## src/rtl/wb_sram_responder.sv

```systemverilog
// Wishbone slave that terminates single outstanding host accesses onto one port of a
// single-port SRAM macro; out-of-range addresses are answered with a bus error.
module wb_sram_responder #(
  parameter int unsigned ADDRESS_WIDTH = 9,
  parameter int unsigned READ_LATENCY  = 1
) (
  input  logic                     wb_clk_i,
  input  logic                     wb_rst_i,
  input  logic                     wb_cyc_i,
  input  logic                     wb_stb_i,
  input  logic                     wb_we_i,
  input  logic [3:0]               wb_sel_i,
  input  logic [31:0]              wb_data_i,
  input  logic [27:0]              wb_adr_i,
  output logic                     wb_ack_o,
  output logic                     wb_stall_o,
  output logic                     wb_error_o,
  output logic [31:0]              wb_data_o,
  output logic                     sram_csb0,
  output logic                     sram_web0,
  output logic [3:0]               sram_wmask0,
  output logic [ADDRESS_WIDTH-1:0] sram_addr0,
  output logic [31:0]              sram_din0,
  input  logic [31:0]              sram_dout0
);

  typedef enum logic [2:0] {StIdle, StWrite, StReadWait, StRespond, StError} state_e;

  state_e                   r_state;
  logic [1:0]               r_cnt;
  logic                     r_ack;
  logic                     r_err;
  logic                     r_stall;
  logic                     r_csb;
  logic                     r_web;
  logic [3:0]               r_wmask;
  logic [ADDRESS_WIDTH-1:0] r_addr;
  logic [31:0]              r_din;
  logic [31:0]              r_data;

  logic                     w_req;
  logic                     w_oor;
  logic [ADDRESS_WIDTH-1:0] w_word;

  assign w_req  = wb_cyc_i & wb_stb_i;
  // Any address bit above the word index makes the access out of range (no aliasing).
  assign w_oor  = |(wb_adr_i >> (ADDRESS_WIDTH + 2));
  assign w_word = wb_adr_i[ADDRESS_WIDTH+1:2];

  always_ff @(posedge wb_clk_i) begin
    if (wb_rst_i) begin
      r_state <= StIdle;
      r_cnt   <= 2'd0;
      r_ack   <= 1'b0;
      r_err   <= 1'b0;
      r_stall <= 1'b0;
      r_csb   <= 1'b1;
      r_web   <= 1'b1;
      r_wmask <= 4'd0;
      r_addr  <= '0;
      r_din   <= 32'd0;
      r_data  <= 32'd0;
    end else begin
      // Strobes and the SRAM command are single-cycle unless re-asserted below.
      r_ack <= 1'b0;
      r_err <= 1'b0;
      r_csb <= 1'b1;
      r_web <= 1'b1;
      unique case (r_state)
        StIdle: begin
          if (w_req) begin
            r_stall <= 1'b1;
            if (w_oor) begin
              r_state <= StError;
              r_err   <= 1'b1;
            end else if (wb_we_i) begin
              r_state <= StWrite;
              r_ack   <= 1'b1;
              r_csb   <= 1'b0;
              r_web   <= 1'b0;
              r_addr  <= w_word;
              r_din   <= wb_data_i;
              r_wmask <= wb_sel_i;
            end else begin
              r_state <= StReadWait;
              r_csb   <= 1'b0;
              r_addr  <= w_word;
              r_cnt   <= 2'(READ_LATENCY);
            end
          end
        end
        StReadWait: begin
          if (!wb_cyc_i) begin
            // Master abandoned the cycle: drop the pending capture and response.
            r_state <= StIdle;
            r_stall <= 1'b0;
          end else if (r_cnt == 2'd0) begin
            r_data  <= sram_dout0;
            r_ack   <= 1'b1;
            r_state <= StRespond;
          end else begin
            r_cnt <= r_cnt - 2'd1;
          end
        end
        StWrite, StRespond, StError: begin
          r_state <= StIdle;
          r_stall <= 1'b0;
        end
        default: begin
          r_state <= StIdle;
          r_stall <= 1'b0;
        end
      endcase
    end
  end

  assign wb_ack_o    = r_ack;
  assign wb_error_o  = r_err;
  assign wb_stall_o  = r_stall;
  assign wb_data_o   = r_data;
  assign sram_csb0   = r_csb;
  assign sram_web0   = r_web;
  assign sram_wmask0 = r_wmask;
  assign sram_addr0  = r_addr;
  assign sram_din0   = r_din;

endmodule

```

## config.mk

```make
export PLATFORM = ihp-sg13g2
export DESIGN_NAME = wb_sram_responder
export DESIGN_NICKNAME = d
export VERILOG_FILES = /design/src/rtl/wb_sram_responder.sv
export SDC_FILE = /design/constraint.sdc
export NUM_CORES = 1
export LEC_CHECK = 0
export ABC_AREA = 1
export BUFFER_PORTS_ARGS = -buffer_cell sg13g2_buf_1
export CAP_MARGIN = 20
export CORE_ASPECT_RATIO = 1.1
export CORE_MARGIN = 20
export CORE_UTILIZATION = 54
export DETAILED_ROUTE_END_ITERATION = 7
export PLACE_DENSITY = 0.87
export SYNTH_ARGS = -nofsm -noshare
export SYNTH_HDL_FRONTEND = slang
export SYNTH_SLANG_ARGS = --single-unit
```

## constraint.sdc

```tcl
create_clock -name wb_clk_i -period 1.9 [get_ports wb_clk_i]
set_input_delay 0.19 -clock wb_clk_i [delete_from_list [all_inputs] [get_ports wb_clk_i]]
set_output_delay 0.19 -clock wb_clk_i [all_outputs]
set_load 0.03 [all_outputs]
```

## ihp-sg13g2_excerpts/config.mk

```make
# Some lines of ihp-sg13g2/config.mk
# The design's config.mk overrides what is set with ?=.
export DONT_USE_CELLS += \
sg13g2_lgcp_1 \
sg13g2_sighold \
sg13g2_slgcp_1 \
sg13g2_dfrbp_2
export MIN_ROUTING_LAYER    ?= Metal2
export MAX_ROUTING_LAYER    ?= Metal5
```

## ihp-sg13g2_excerpts/tech.lef

```lef
# Some lines of ihp-sg13g2/lef/sg13g2_tech.lef
LAYER Metal2
  TYPE ROUTING ;
  DIRECTION VERTICAL ;
  PITCH 0.48 ;
  WIDTH 0.20 ;
END Metal2
LAYER Metal3
  TYPE ROUTING ;
  DIRECTION HORIZONTAL ;
  PITCH 0.42 ;
  WIDTH 0.20 ;
END Metal3
LAYER Metal4
  TYPE ROUTING ;
  DIRECTION VERTICAL ;
  PITCH 0.48 ;
  WIDTH 0.20 ;
END Metal4
LAYER Metal5
  TYPE ROUTING ;
  DIRECTION HORIZONTAL ;
  PITCH 0.42 ;
  WIDTH 0.20 ;
END Metal5
# Some lines of ihp-sg13g2/lef/sg13g2_stdcell.lef
SITE CoreSite
  CLASS CORE ;
  SIZE 0.48 BY 3.78 ;
END CoreSite
```

## ihp-sg13g2_excerpts/setRC.tcl

```tcl
# Some lines of ihp-sg13g2/setRC.tcl
# kohm/um and pF/um, for estimates until the routed wires are extracted.
set_layer_rc -layer Metal2 -resistance 2.53519E-03 -capacitance 1.69121E-04
set_layer_rc -layer Metal3 -resistance 1.54329E-03 -capacitance 1.82832E-04
set_layer_rc -layer Metal4 -resistance 6.31424E-04 -capacitance 1.66454E-04
set_layer_rc -layer Metal5 -resistance 6.84051E-04 -capacitance 8.57431E-05
set_wire_rc -signal -resistance 2.07259E-03 -capacitance 1.73072E-04
set_wire_rc -clock -resistance 2.48603E-03 -capacitance 1.44812E-04
```

## ihp-sg13g2_excerpts/cells.lib

```liberty
/* Excerpt of the cell library that the flow read, with its values unchanged. It holds, for a
   selection of cell families, the type with the most total area after synthesis (run 1). Some cells
   of the worst setup path after synthesis (run 1) are included. Delay tables are given for some
   arcs of that path. Further tables are examples, with their first few index points only.
   Everything else is left out. */
/* ihp-sg13g2/lib/sg13g2_stdcell_typ_1p20V_25C.lib */
library (sg13g2_stdcell_typ_1p20V_25C) {
  delay_model : table_lookup;
  capacitive_load_unit (1,pf);
  leakage_power_unit : "1pW";
  time_unit : "1ns";
  voltage_unit : "1V";
  nom_temperature : 25;
  nom_voltage : 1.2;
  operating_conditions (sg13g2_stdcell_typ_1p20V_25C) {
    process : 1;
    temperature : 25;
    voltage : 1.2;
  }
  lu_table_template (TIMING_DELAY_7x7ds1) {
    variable_1 : input_net_transition;
    variable_2 : total_output_net_capacitance;
  }
  power_lut_template (passive_POWER_7x1ds1) {
    variable_1 : input_transition_time;
  }
  cell (sg13g2_a21oi_1) {
    area : 9.072;
    cell_leakage_power : 114.477;
    pin (Y) {
      direction : "output";
      function : "!((A1*A2)+B1)";
    }
    pin (A1) {
      direction : "input";
      capacitance : 0.00301392;
    }
    pin (A2) {
      direction : "input";
      capacitance : 0.00304949;
    }
    pin (B1) {
      direction : "input";
      capacitance : 0.00287829;
    }
  }
  cell (sg13g2_buf_8) {
    area : 23.5872;
    pin (X) {
      direction : "output";
      function : "A";
      timing () {
        related_pin : "A";
        timing_sense : positive_unate;
        timing_type : combinational;
        cell_rise (TIMING_DELAY_7x7ds1) {
          index_1 ("0.0186, 0.0966, 0.174, 0.3294, 0.6408, 1.263, 2.5074");
          index_2 ("0.001, 0.1872, 0.312, 0.5184, 0.864, 1.44, 2.4");
          values ( \
            "0.0558704, 0.128711, 0.172578, 0.244419, 0.365035, 0.565099, 0.898737", \
            "0.0936785, 0.167695, 0.211413, 0.283443, 0.403843, 0.604508, 0.938082", \
            "0.118276, 0.194256, 0.23788, 0.309986, 0.430223, 0.630608, 0.964049", \
            "0.153844, 0.234287, 0.277558, 0.348997, 0.468887, 0.668695, 1.00243", \
            "0.202884, 0.292883, 0.335451, 0.406911, 0.526009, 0.725633, 1.05896", \
            "0.269509, 0.377137, 0.419155, 0.489546, 0.608051, 0.806617, 1.13888", \
            "0.359444, 0.487487, 0.536873, 0.606497, 0.725066, 0.923544, 1.25452" \
          );
        }
      }
    }
    pin (A) {
      direction : "input";
      capacitance : 0.00856578;
    }
  }
  cell (sg13g2_dfrbpq_1) {
    area : 48.9888;
    cell_leakage_power : 510.516;
    pin (Q) {
      direction : "output";
      function : "IQ";
    }
    pin (CLK) {
      direction : "input";
      capacitance : 0.00276968;
      internal_power () {
        rise_power (passive_POWER_7x1ds1) {
          index_1 ("0.0186, 0.0966");
          values ( \
            "0.0110468, 0.0106605" \
          );
        }
      }
    }
    pin (D) {
      direction : "input";
      capacitance : 0.00141962;
    }
    pin (RESET_B) {
      direction : "input";
      capacitance : 0.00508666;
    }
    ff (IQ,IQN) {
      clear : "RESET_B'";
      clocked_on : "CLK";
      next_state : "D";
    }
  }
  cell (sg13g2_inv_1) {
    area : 5.4432;
    cell_leakage_power : 63.0032;
    pin (Y) {
      direction : "output";
      function : "!(A)";
    }
    pin (A) {
      direction : "input";
      capacitance : 0.00286745;
    }
  }
  cell (sg13g2_nand2_1) {
    area : 7.2576;
    cell_leakage_power : 81.2456;
    pin (Y) {
      direction : "output";
      function : "!(A*B)";
    }
    pin (A) {
      direction : "input";
      capacitance : 0.00288593;
    }
    pin (B) {
      direction : "input";
      capacitance : 0.00297812;
    }
  }
  cell (sg13g2_nor2b_1) {
    area : 9.072;
    pin (Y) {
      direction : "output";
      function : "!(A+!B_N)";
      timing () {
        related_pin : "A";
        timing_sense : negative_unate;
        timing_type : combinational;
        cell_rise (TIMING_DELAY_7x7ds1) {
          index_1 ("0.0186, 0.0966, 0.174, 0.3294, 0.6408, 1.263, 2.5074");
          index_2 ("0.001, 0.0234, 0.039, 0.0648, 0.108, 0.18, 0.3");
          values ( \
            "0.035322, 0.168088, 0.258256, 0.406608, 0.655046, 1.06863, 1.75833", \
            "0.0582541, 0.20336, 0.293643, 0.442558, 0.691437, 1.1055, 1.79641", \
            "0.0706163, 0.236802, 0.328509, 0.477004, 0.725775, 1.13966, 1.83025", \
            "0.0874777, 0.29499, 0.396034, 0.549591, 0.798989, 1.21307, 1.90281", \
            "0.110197, 0.382883, 0.507566, 0.682776, 0.945476, 1.363, 2.05223", \
            "0.139934, 0.503086, 0.664438, 0.88547, 1.19399, 1.64713, 2.34657", \
            "0.178388, 0.659803, 0.878622, 1.17002, 1.56731, 2.11396, 2.89765" \
          );
        }
      }
    }
    pin (A) {
      direction : "input";
      capacitance : 0.00292348;
    }
    pin (B_N) {
      direction : "input";
      capacitance : 0.00226593;
    }
  }
}
```

# --- Word-level counts from Yosys, hierarchy flattened ---
# Cells that the tools add are included.
# W data, S select, Z words.
word_totals:
  reg_bits: 87
  input_bits: 101
classes:
  n_addsub: 1
  n_eq_ne: 8
  muxes: 23
  bitwise: 4
  n_reduce_logical: 12
op_table:
  columns: ["op", "count"]
  rows:
  - ["$reduce_or A20 Y1", 1]
  - ["$reduce_or A17 Y1", 1]
  - ["$mux W2", 6]
  - ["$mux W3", 4]
  - ["$ne A2 B2 Y1 const B", 6]
  - ["$mux W1", 9]
  - ["$pmux W3 S2", 1]
  - ["$reduce_and A3 Y1", 2]
  - ["$reduce_and A6 Y1", 1]
  - ["$pmux W1 S2", 2]
  - ["$pmux W2 S2", 1]
  - ["$reduce_and A2 Y1", 2]
  - ["$reduce_and A4 Y1", 1]
  - ["$eq A3 B2 Y1 const B", 1]
  - ["$logic_not A3 Y1", 1]
  - ["$ne A3 B3 Y1 const B", 1]
  - ["$not A1 Y1", 3]
  - ["$reduce_or A3 Y1", 1]
  - ["$logic_not A2 Y1", 1]
  - ["$reduce_bool A2 Y1", 1]
  - ["$sub A2 B1 Y2 const B", 1]
  - ["$and A1 B1 Y1", 1]

# --- Depth between registers and ports, before layout ---
# Gate-level depths: netlist (run 1).
logic_depth:
  ltp_word: 4
  depth_mapped: 9
  mapped_depth_nobuf: 8

# --- Worst setup path before layout (run 1) ---
# OpenSTA, ideal clock, no wires.
synth_timing:
  path_type: "in2reg"
  startpoint: "input wb_adr_i[21]"
  endpoint: "register r_din[0], in the netlist sram_din0[0]"
  t_arrival_ps: 928
  t_required_ps: 1782
  slack_ps: 855
  stages: 9
  n_path_buf: 2
  cell_sequence: "nor2_1 nand2_1 nor2b_1 nand3_1 nor2_2 buf_8 buf_8 nand3b_1 nor2b_1"
synth_between:
  elab_chain_len: 3
synth_lines:
  columns: ["element", "line", "rtl"]
  rows:
  - ["start: declaration", "14", "input logic [27:0] wb_adr_i,"]
  - ["$reduce_or A17 Y1", "47", "assign w_oor = |(wb_adr_i >> (ADDRESS_WIDTH + 2));"]
  - ["$not A1 Y1 (no line)", null, null]
  - ["$reduce_and A4 Y1 (no line)", null, null]
  - ["end signal: assignment", "82", "r_din <= wb_data_i;"]
  - ["end: declaration", "38", "logic [31:0] r_din;"]
# Every way passes these cells.
# A chain may end at the register's enable or synchronous reset.

# --- Worst setup path after layout (run 1) ---
layout_timing:
  startpoint: "register r_state[2]"
  endpoint: "register r_din[21], in the netlist sram_din0[21]"
layout_between:
  elab_chain_len: 2
layout_lines:
  columns: ["element", "line", "rtl"]
  rows:
  - ["start: declaration", "29", "state_e r_state;"]
  - ["start signal: assignment", "52", "r_state <= StIdle;"]
  - ["start signal: assignment", "74", "r_state <= StError;"]
  - ["start signal: assignment", "77", "r_state <= StWrite;"]
  - ["$logic_not A3 Y1", "69", "unique case (r_state)"]
  - ["$reduce_and A4 Y1 (no line)", null, null]
# Every way passes these cells.

# --- Cells and area after synthesis (run 1), for the excerpt's cell types ---
synth_cell_usage:
  columns: ["cell", "count", "total_area_um2"]
  rows:
  - ["dfrbpq_1", 87, 4262.0]
  - ["nand2_1", 84, 609.6]
  - ["inv_1", 80, 435.5]
  - ["a21oi_1", 38, 344.7]
  - ["nor2b_1", 37, 335.7]
  - ["buf_8", 3, 70.8]
  - ["other types (13)", 158, 1480.6]
  - ["all cells", 487, 7538.8]

# --- Slew, load and delay along the worst setup path after synthesis (run 1) ---
# OpenSTA, ideal clock, no wires.
synth_launch:
  path_type: "in2reg"
  port_arrival_ns: 0.1900
synth_arcs:
  columns: ["cell", "pins", "edge_in_out", "in_slew_ns", "output_load_pF", "cell_delay_ns", "out_arrival_ns"]
  rows:
  - ["nor2_1", "A -> Y", "fall -> rise", 0.0000, 0.0031, 0.0484, 0.2384]
  - ["nand2_1", "B -> Y", "rise -> fall", 0.0420, 0.0028, 0.0504, 0.2888]
  - ["nor2b_1", "A -> Y", "fall -> rise", 0.0331, 0.0062, 0.0713, 0.3601]
  - ["nand3_1", "B -> Y", "rise -> fall", 0.0723, 0.0111, 0.1350, 0.4951]
  - ["nor2_2", "B -> Y", "fall -> rise", 0.1178, 0.0140, 0.1048, 0.5999]
  - ["buf_8", "A -> X", "rise -> rise", 0.0899, 0.0448, 0.1078, 0.7077]
  - ["buf_8", "A -> X", "rise -> rise", 0.0384, 0.0307, 0.0771, 0.7848]
  - ["nand3b_1", "B -> Y", "rise -> fall", 0.0296, 0.0022, 0.0673, 0.8521]
  - ["nor2b_1", "B_N -> Y", "fall -> fall", 0.0548, 0.0014, 0.0755, 0.9276]
synth_capture:
  t_arrival_ns: 0.9276
  t_required_ns: 1.7822
  slack_ns: 0.8546

==> results.json, run 1 <==
{
  "coreArea_mm2": 0.01359,
  "ys_types": 19,
  "synth_commonest_cells": "87 x dfrbpq_1, 84 x nand2_1, 80 x inv_1",
  "cts_buffer_depth": 2,
  "cap_violations": 0,
  "crit_path_max_fanout": 8,
  "antenna_left": 0,
  "syn_area_per_cell_um2": 15.48,
  "grt_max_degree": 17,
  "start_util_pct": 55.49,
  "r2r_end": "sram_din0[21]",
  "io_pins": 183,
  "cts_buffers": 17,
  "power.leakage_nw": 274.1,
  "crit_path_start_kind": "register",
  "ys_ff_latch": 87,
  "r2r_slack_ns": 0.46,
  "syn_inst": 487,
  "nFillCells": 652,
  "post_synth_main_area_contributors": "dfrbpq_1 57%, nand2_1 8.1%, nand3b_1 6.1%",
  "power-per-cell-area_mw_per_mm2": 391.1,
  "route.metal3.wl_mm": 7.043,
  "drv_fanout": 1,
  "die_area_mm2": 0.02502,
  "finalCritPeriodShare_pct": 75.75,
  "fmax_mhz": 694.8,
  "slew_headroom_pct": 81.62,
  "gp_congestion": 0.6210,
  "port_buffers": 180,
  "final_nets": 892,
  "finalSetupViolCount": 0,
  "hold_viol": 0,
  "tightest_slew_ns": 0.4609,
  "cts_setup_buffers": 0,
  "grt_pass1_vias": 3813,
  "maxSlewViolCount": 0,
  "min_path_cells": 3,
  "hold_buffers": 0,
  "violations": "max-fanout violations",
  "final_util_pct": 73.46,
  "die_x_um": 152.7,
  "wl_metal2_mm": 9.652,
  "drc": 0,
  "synth_top_area_share_pct": 56.53,
  "cp.required_ns": 2.11,
  "fin_worst_skew_ns": 0.002611,
  "synth.most_common_cell": "dfrbpq_1",
  "dp_hpwl_mm": 14.23,
  "wl_metal4_um": 413,
  "rows": 32,
  "cp.arrival_ns": 1.65,
  "reg2reg_depth": 8,
  "synthesis.area_mm2": 0.007539,
  "nWellTaps": 0,
  "synth.yosys.seq_area_share_pct": 56.53,
  "fin_crit_ns": 1.439,
  "setup.worst_path.class": "reg2reg",
  "fin_setup_tns_ns": 0,
  "ir_drop_uv": 8230,
  "yosys_warnings": 1,
  "cts-root-buf": "buf_4",
  "clk_pin_slew_ns": 0.04,
  "clkLatencyLatePin_ns": 0.33,
  "vias": 3833,
  "antenna_cells": 0,
  "r2r_start": "r_state[2]",
  "drtIter0Drc": 203,
  "drive_gt1_share_pct": 3.133,
  "wire_per_inst_um": 21.44,
  "rsz0062_at_grt": "no",
  "antenna_found_initial": 0,
  "grt_overflow": 0,
  "netlist.top_cell.by_area": "dfrbpq_1",
  "grt.total_usage_pct": 9.319,
  "outcome": "complete, but fails checks",
  "h-tree-depth": 4,
  "fp.dieH_um": 163.9,
  "vias_per_cell": 4.803,
  "min_from": "wb_adr_i[8]",
  "ys.flop_type": "dfrbpq_1",
  "dr.pass1.iters": 4,
  "cts_tree": "built",
  "wl_mm": 17.11,
  "areaGrowthSynthToFinish_pct": 32.39,
  "endpoint_kind": "register",
  "clkSinkCount": 87,
  "hold_end": "sram_addr0[6]",
  "hold_path.class": "in2reg",
  "ctsResizeCount": 0,
  "grt_pass1_wl_mm": 25.85
}
[area by class of cell]
type	instances	area (um^2)	area share (%)
multi-input combinational	289	2544	25.49
clock buffer	17	391.9	3.927
tie	87	631.4	6.326
sequential	87	4262	42.70
timing repair buffer	228	1660	16.63
clock inverter	9	48.99	0.4908
inverter	81	442.7	4.436
[critical path, stage by stage (launching register included)]
cell and delay [ns]:
dfrbpq_1 0.18, nor2_2 0.08, nand2_2 0.09, nor2_2 0.11, nand4_1 0.43, buf_1 0.24
nand2_1 0.06, nand2_1 0.05, nor2b_1 0.06
[flip-flops by register name, summed over array words and instances (netlist names)]
name / flops
wb_ack_o: 1
r_state: 3
wb_error_o: 1
sram_wmask0: 4
sram_web0: 1
r_cnt: 2
wb_stall_o: 1
wb_data_o: 32
sram_csb0: 1
sram_addr0: 9
sram_din0: 32
[placed cells by master (no fill, tap or decap), drive strengths merged]
cell type | netlist | final
nand3 | 5 | 5
nand3b | 36 | 36
buf | 29 | 245
nand2 | 85 | 85
nor2b | 37 | 37
dfrbpq | 87 | 87
nor3 | 12 | 12
tiehi | 1 | 87
a21oi | 38 | 38
o21ai | 36 | 36
inv | 81 | 90
nand4 | 1 | 1
nor2 | 39 | 39
[stage by stage]
| stage | setup slack [ns] | std cells | area, um^2 | hold WS (ns) | power (mW) |
|---|---|---|---|---|---|
| floorplan | 0.8546 | 573 | 8163 | 0.2765 | 2.710 |
| detailed placement | 0.4325 | 772 | 9540 | 0.2782 | 2.810 |
| CTS | 0.4414 | 798 | 9981 | 0.01791 | 3.924 |
| global route | 0.3078 | 798 | 9981 | 0.005082 | 4.020 |
| finish | 0.4607 | 798 | 9981 | 0.03516 | 3.903 |
| global placement | 0.4659 | 772 | 9540 | 0.2724 | 2.799 |
[cell families (layout without fill, tap and decap cells)]
logic type | Yosys count | after routing | share of synthesized area (%)
DFF | 87 | 87 | 56.53
other | 1 | 87 | 0.09627
buffers and inverters | 110 | 335 | 9.627
AOI/OAI and AO/OA | 74 | 74 | 8.905
and+or+nand+nor | 215 | 215 | 24.84
[worst max-delay path by stage]
stage | from | endpoint | slack (ns) | depth (start not counted)
after detailed placement | wb_adr_i[25] | sram_wmask0[2] | 0.43 | 9
final | r_state[2] | sram_din0[21] | 0.46 | 8
after floorplan | wb_adr_i[21] | sram_din0[0] | 0.85 | 9
after global routing | r_state[2] | sram_din0[10] | 0.31 | 8
after global placement | wb_adr_i[21] | sram_din0[3] | 0.47 | 10
after CTS | r_state[2] | sram_din0[21] | 0.44 | 8
[power breakdown]
part / switching (mW) / internal [mW]
Sequential: 0.0136 / 2.53
Combinational: 0.160 / 0.0867
Clock: 0.466 / 0.649
[layer usage]
metal | part of all wire (%) | global-route usage [%]
Metal3 | 41 | 13.41
Metal5 | 0 | 0
Metal2 | 56 | 25.57
Metal4 | 2.4 | 0
No activity file was read; power rests on OpenSTA's default activity.
==> run 2: changes to the inputs <==
--- a/config.mk
+++ b/config.mk
@@ -10,9 +10,9 @@
 export CAP_MARGIN = 20
 export CORE_ASPECT_RATIO = 1.1
 export CORE_MARGIN = 20
-export CORE_UTILIZATION = 54
+export CORE_UTILIZATION = 50
 export DETAILED_ROUTE_END_ITERATION = 7
-export PLACE_DENSITY = 0.87
+export PLACE_DENSITY = 0.81
 export SYNTH_ARGS = -nofsm -noshare
 export SYNTH_HDL_FRONTEND = slang
 export SYNTH_SLANG_ARGS = --single-unit
==> constraint.sdc (replaced) <==
create_clock -name wb_clk_i -period 1.5 [get_ports wb_clk_i]
set_input_delay 0.15 -clock wb_clk_i [delete_from_list [all_inputs] [get_ports wb_clk_i]]
set_output_delay 0.15 -clock wb_clk_i [all_outputs]
set_load 0.03 [all_outputs]
==> results.json, run 2 (synthesis gave the netlist of run 1 again) <==
{
  "crit_path_start_kind": "register",
  "critPathBufInv": 2,
  "hold_viol": 0,
  "finalWorstSetupSlack_ns": 0.2385,
  "fin_setup_tns_ns": 0,
  "rsz0062_at_grt": "no",
  "fmax_mhz": 792.7,
  "min_path_cells": 3,
  "cts-root-buf": "buf_4",
  "dp_hpwl_mm": 14.13,
  "final_nets": 903,
  "die_x_um": 157.1,
  "grt_overflow": 0,
  "grt_pass1_wl_mm": 25.97,
  "cts_setup_buffers": 0,
  "violations": "max-fanout violations",
  "antenna_found_initial": 0,
  "port_buffers": 180,
  "cts_tree": "built",
  "hold_buffers": 6,
  "placed_area_mm2": 0.009593,
  "power.leakage_nw": 318.0,
  "final_area_mm2": 0.01020,
  "max_stage_delay_ns": 0.23,
  "drc": 0,
  "rows": 33,
  "finalCritPeriodShare_pct": 84.10,
  "fin_crit_ns": 1.261,
  "route.metal3.wl_mm": 7.409,
  "whs_ns": 0.02084,
  "setup.worst_path.class": "reg2reg",
  "metal3_usage_pct": 13.47,
  "min_from": "wb_adr_i[7]",
  "gp_congestion": 0.5942,
  "grtUsagemetal2_pct": 22.48,
  "antenna_left": 0,
  "crit_slowest_cell": "nand4_1",
  "die_area_mm2": 0.02651,
  "fin_worst_skew_ns": 0.004779,
  "preCtsSetupSlack_ns": 0.1855,
  "clkLatencyLatePin_ns": 0.33,
  "finalSetupViolCount": 0,
  "drv_fanout": 1,
  "r2r_slack_ns": 0.24,
  "final_common_cell": "buf_1",
  "fp.dieH_um": 168.8,
  "cp.arrival_ns": 1.46,
  "hold_path.class": "in2reg",
  "nWellTaps": 0,
  "h-tree-depth": 4,
  "slew_headroom_pct": 90.62,
  "tightest_slew_ns": 0.2352,
  "io_pins": 183,
  "areaGrowthSynthToFinish_pct": 35.26,
  "r2r_end": "sram_wmask0[1]",
  "wire_per_inst_um": 21.34,
  "path_cells": "nor2_2, nand2_2, nor2_2, nand4_1, buf_4, buf_1, nand2_1, nand2_1, nor2b_1",
  "start_util_pct": 51.81,
  "clkSinkCount": 87,
  "reg2reg_depth": 9,
  "vias_per_cell": 4.752,
  "nFillCells": 741,
  "coreArea_mm2": 0.01455,
  "ir_drop_uv": 12020,
  "hold_end": "sram_addr0[5]",
  "drive_gt1_share_pct": 4.697,
  "maxSlewViolCount": 0,
  "grt_max_degree": 17,
  "grtUsagemetal4_pct": 0,
  "final_cell_mix": "213 x buf_1, 89 x inv_1, 87 x dfrbpq_1, 87 x tiehi, 84 x nand2_1",
  "grt.total_usage_pct": 8.754,
  "cp.required_ns": 1.70,
  "endpoint_kind": "register",
  "vias": 3844,
  "cap_violations": 0,
  "wl_metal4_um": 539,
  "dr.pass1.iters": 4,
  "outcome": "complete, but fails checks",
  "wl_metal2_mm": 9.313,
  "ctsResizeCount": 0,
  "clk_pin_slew_ns": 0.03,
  "power-per-cell-area_mw_per_mm2": 486.6,
  "grt-busiest-layer": "Metal2",
  "cts_buffer_depth": 2,
  "antenna_cells": 0,
  "grt_pass1_vias": 3906,
  "wl_mm": 17.26,
  "drtIter0Drc": 127,
  "crit_path_max_fanout": 8,
  "r2r_start": "r_state[2]",
  "cts_buffers": 17,
  "crit_family": "simple AND/OR/NAND/NOR gates"
}
[run 2: how the worst max path moves through the flow]
stage | start | to | slack [ns] | cells past startpoint
after floorplan | wb_adr_i[21] | sram_din0[0] | 0.49 | 9
after global placement | wb_adr_i[21] | sram_din0[28] | 0.19 | 10
after detailed placement | wb_adr_i[23] | sram_din0[6] | 0.19 | 10
after CTS | r_state[2] | sram_wmask0[1] | 0.25 | 9
after global routing | r_state[0] | sram_din0[3] | 0.11 | 9
final | r_state[2] | sram_wmask0[1] | 0.24 | 9
[run 2: layer usage]
metal / vias up / share of wire, %
Metal1: 2130 / -
Metal2: 1635 / 54
Metal3: 79 / 43
Metal4: 0 / 3.1
Metal5: - / 0
[run 2: area by class of cell]
type	instances	area (um^2)	share of cell area, %
timing repair buffer	239	1876	18.40
sequential	87	4262	41.80
clock buffer	17	391.9	3.843
inverter	81	442.7	4.342
clock inverter	9	48.99	0.4804
multi-input combinational	289	2544	24.95
tie	87	631.4	6.192
[run 2: worst min-delay path, stage by stage]
cell and delay (ns):
buf_1 0.05, nor2_1 0.06, nor3_1 0.05
[run 2: report_power, final]
part | internal (mW) | switching (mW) | total (mW)
registers | 3.20 | 0.0164 | 3.22
clock network | 0.821 | 0.590 | 1.41
logic | 0.127 | 0.205 | 0.332
[run 2: through the flow]
step,std cells,util (%),power (mW)
3_3_place_gp,773,65.93,3.550
4_1_cts,805,69.63,4.990
2_1_floorplan,573,-,3.432
5_1_grt,809,70.08,5.125
3_5_place_dp,773,65.93,3.561
6_report,809,70.08,4.962
==> run 3: changes to the inputs <==
--- a/config.mk
+++ b/config.mk
@@ -5,7 +5,7 @@
 export SDC_FILE = /design/constraint.sdc
 export NUM_CORES = 1
 export LEC_CHECK = 0
-export ABC_AREA = 1
+export ABC_AREA = 0
 export BUFFER_PORTS_ARGS = -buffer_cell sg13g2_buf_1
 export CAP_MARGIN = 20
 export CORE_ASPECT_RATIO = 1.1
==> constraint.sdc (replaced) <==
create_clock -name wb_clk_i -period 1.2 [get_ports wb_clk_i]
set_input_delay 0.12 -clock wb_clk_i [delete_from_list [all_inputs] [get_ports wb_clk_i]]
set_output_delay 0.12 -clock wb_clk_i [all_outputs]
set_load 0.03 [all_outputs]
==> results.json, run 3 <==
{
  "r2r_slack_ns": 0.05,
  "reg2reg_depth": 6,
  "wl_metal4_um": 251,
  "dp_hpwl_mm": 14.05,
  "post_synth_main_area_contributors": "dfrbpq_1 57%, nor2b_1 11%, mux2_1 9.7%",
  "gp_congestion": 0.5803,
  "route.metal3.wl_mm": 7.389,
  "path_cells": "nor2b_1, nand3_1, nor3_2, buf_2, buf_8, mux2_1",
  "synth_commonest_cells": "93 x nor2b_1, 87 x dfrbpq_1, 69 x nand2_1",
  "wl_metal2_mm": 10.30,
  "nFillCells": 625,
  "cap_violations": 0,
  "rsz0062_at_grt": "no",
  "power-per-cell-area_mw_per_mm2": 561.5,
  "cts_buffers": 17,
  "synth_top_area_share_pct": 56.84,
  "fin_setup_tns_ns": 0,
  "power.leakage_nw": 308.9,
  "max_stage_delay_ns": 0.21,
  "drv_fanout": 1,
  "wl_mm": 17.94,
  "fp.dieH_um": 168.4,
  "crit_end": "sram_addr0[0]",
  "outcome": "complete, but fails checks",
  "rows": 33,
  "setup.worst_path.class": "reg2reg",
  "cts_buffer_depth": 2,
  "syn_inst": 395,
  "ys.flop_type": "dfrbpq_1",
  "crit_path_max_fanout": 8,
  "clkLatencyLatePin_ns": 0.33,
  "antenna_left": 0,
  "ys_ff_latch": 87,
  "start_util_pct": 51.75,
  "nWellTaps": 0,
  "hold_path.class": "in2reg",
  "violations": "max-fanout violations",
  "syn_area_per_cell_um2": 18.98,
  "clkSinkCount": 87,
  "r2r_end": "sram_addr0[0]",
  "die_area_mm2": 0.02641,
  "ir_drop_uv": 8991,
  "slew_headroom_pct": 85.76,
  "grt.total_usage_pct": 9.282,
  "grt_max_degree": 17,
  "cts_tree": "built",
  "fin_crit_ns": 1.148,
  "tightest_slew_ns": 0.3570,
  "vias": 3663,
  "final_common_cell": "buf_1",
  "cp.required_ns": 1.41,
  "r2r_start": "r_state[1]",
  "port_buffers": 180,
  "crit_start": "r_state[1]",
  "coreArea_mm2": 0.01449,
  "die_x_um": 156.8,
  "dr.max_layer_used": "Metal4",
  "crit_path_start_kind": "register",
  "clk_pin_slew_ns": 0.04,
  "final_util_pct": 74.13,
  "fmax_mhz": 871.2,
  "synth.yosys.seq_area_share_pct": 56.84,
  "antenna_found_initial": 0,
  "antenna_cells": 0,
  "h-tree-depth": 4,
  "cp.arrival_ns": 1.36,
  "grt_pass1_wl_mm": 27.30,
  "synth.most_common_cell": "nor2b_1",
  "areaGrowthSynthToFinish_pct": 43.24,
  "drtIter0Drc": 168,
  "synthesis.area_mm2": 0.007499,
  "drc": 0,
  "grt_overflow": 0,
  "finalCritPeriodShare_pct": 95.66,
  "finalSetupViolCount": 0,
  "cts-root-buf": "buf_4",
  "final_cell_mix": "208 x buf_1, 93 x nor2b_1, 87 x dfrbpq_1, 87 x tiehi, 69 x nand2_1",
  "dr.pass1.iters": 4,
  "endpoint_kind": "register",
  "fin_worst_skew_ns": 0.006391,
  "hold_viol": 0,
  "io_pins": 183,
  "final_nets": 840,
  "drive_gt1_share_pct": 7.239,
  "yosys_warnings": 1,
  "crit_slowest_cell": "dfrbpq_1",
  "ys_types": 25,
  "netlist.top_cell.by_area": "dfrbpq_1",
  "wire_per_inst_um": 24.05,
  "maxSlewViolCount": 0,
  "grt_pass1_vias": 3859,
  "vias_per_cell": 4.910
}
==> run 3: logic make-up after synthesis <==
| kind of cell | after synthesis | share of synthesized area, % |
|---|---|---|
| compound gates | 42 | 5.178 |
| other cells | 1 | 0.09678 |
| buf+inv | 28 | 4.525 |
| simple gates | 192 | 22.36 |
| flops | 87 | 56.84 |
| mux | 45 | 11.01 |
==> run 3: worst min-delay path by stage <==
stage	endpoint	from	slack, ns	cells after the start
floorplan	sram_web0	wb_we_i	0.21	1
global route	sram_din0[31]	wb_data_i[31]	0.02	3
CTS	sram_din0[11]	wb_data_i[11]	0.03	3
global placement	r_cnt[1]	r_cnt[1]	0.28	2
detailed placement	wb_data_o[25]	wb_data_o[25]	0.29	2
finish	sram_din0[21]	wb_data_i[21]	0.04	3
==> run 3: per-stage QoR <==
step	cells	hold WS [ns]	worst slack, ns	power [mW]	instance area, um^2
2_1_floorplan	481	0.2072	0.06191	4.086	8123
3_3_place_gp	687	0.2799	-0.03679	4.220	9751
3_5_place_dp	687	0.2875	-0.06333	4.228	9751
4_1_cts	746	0.02722	0.01348	6.048	10730
5_1_grt	746	0.01696	0.0003855	6.200	10740
6_report	746	0.04129	0.05211	6.031	10740
==> run 3: timing repair <==
| action | 4_1_cts | 5_1_grt |
|---|---|---|
| hold buffers | 33 | 0 |
| gates resized for setup | 0 | 3 |
| setup buffers | 0 | 0 |
| hold endpoints to repair | 33 | 0 |
| endpoints found under the setup margin | 0 | 55 |
==> run 3: power breakdown <==
part           switching, mW  internal (mW)  total (mW)
Sequential           0.00213           3.92        3.92
Combinational          0.151          0.192       0.343
Clock                  0.742           1.03        1.77
Total                  0.895           5.14        6.03
==> run 3: critical path: cells and delay by family, from the launching register on <==
family / cells / cell delay (ns)
DFF: 1 / 0.21
and+or+nand+nor: 3 / 0.46
muxes: 1 / 0.16
buffers and inverters: 2 / 0.21
==> run 3: layout make-up <==
| type | count | area [um^2] | area share [%] |
|---|---|---|---|
| clock buffers | 17 | 391.9 | 3.649 |
| clock inverters | 9 | 48.99 | 0.4561 |
| inverters | 1 | 5.443 | 0.05068 |
| multi-input cells | 279 | 2901 | 27.01 |
| flip-flops and latches | 87 | 4262 | 39.68 |
| tie cells | 87 | 631.4 | 5.878 |
| repair buffers | 266 | 2500 | 23.28 |
==> run 3: metal layers <==
metal	track usage, %	vias up
Metal3	13.44	63
Metal1	-	1982
Metal5	0	-
Metal2	24.86	1618
Metal4	0.06872	0
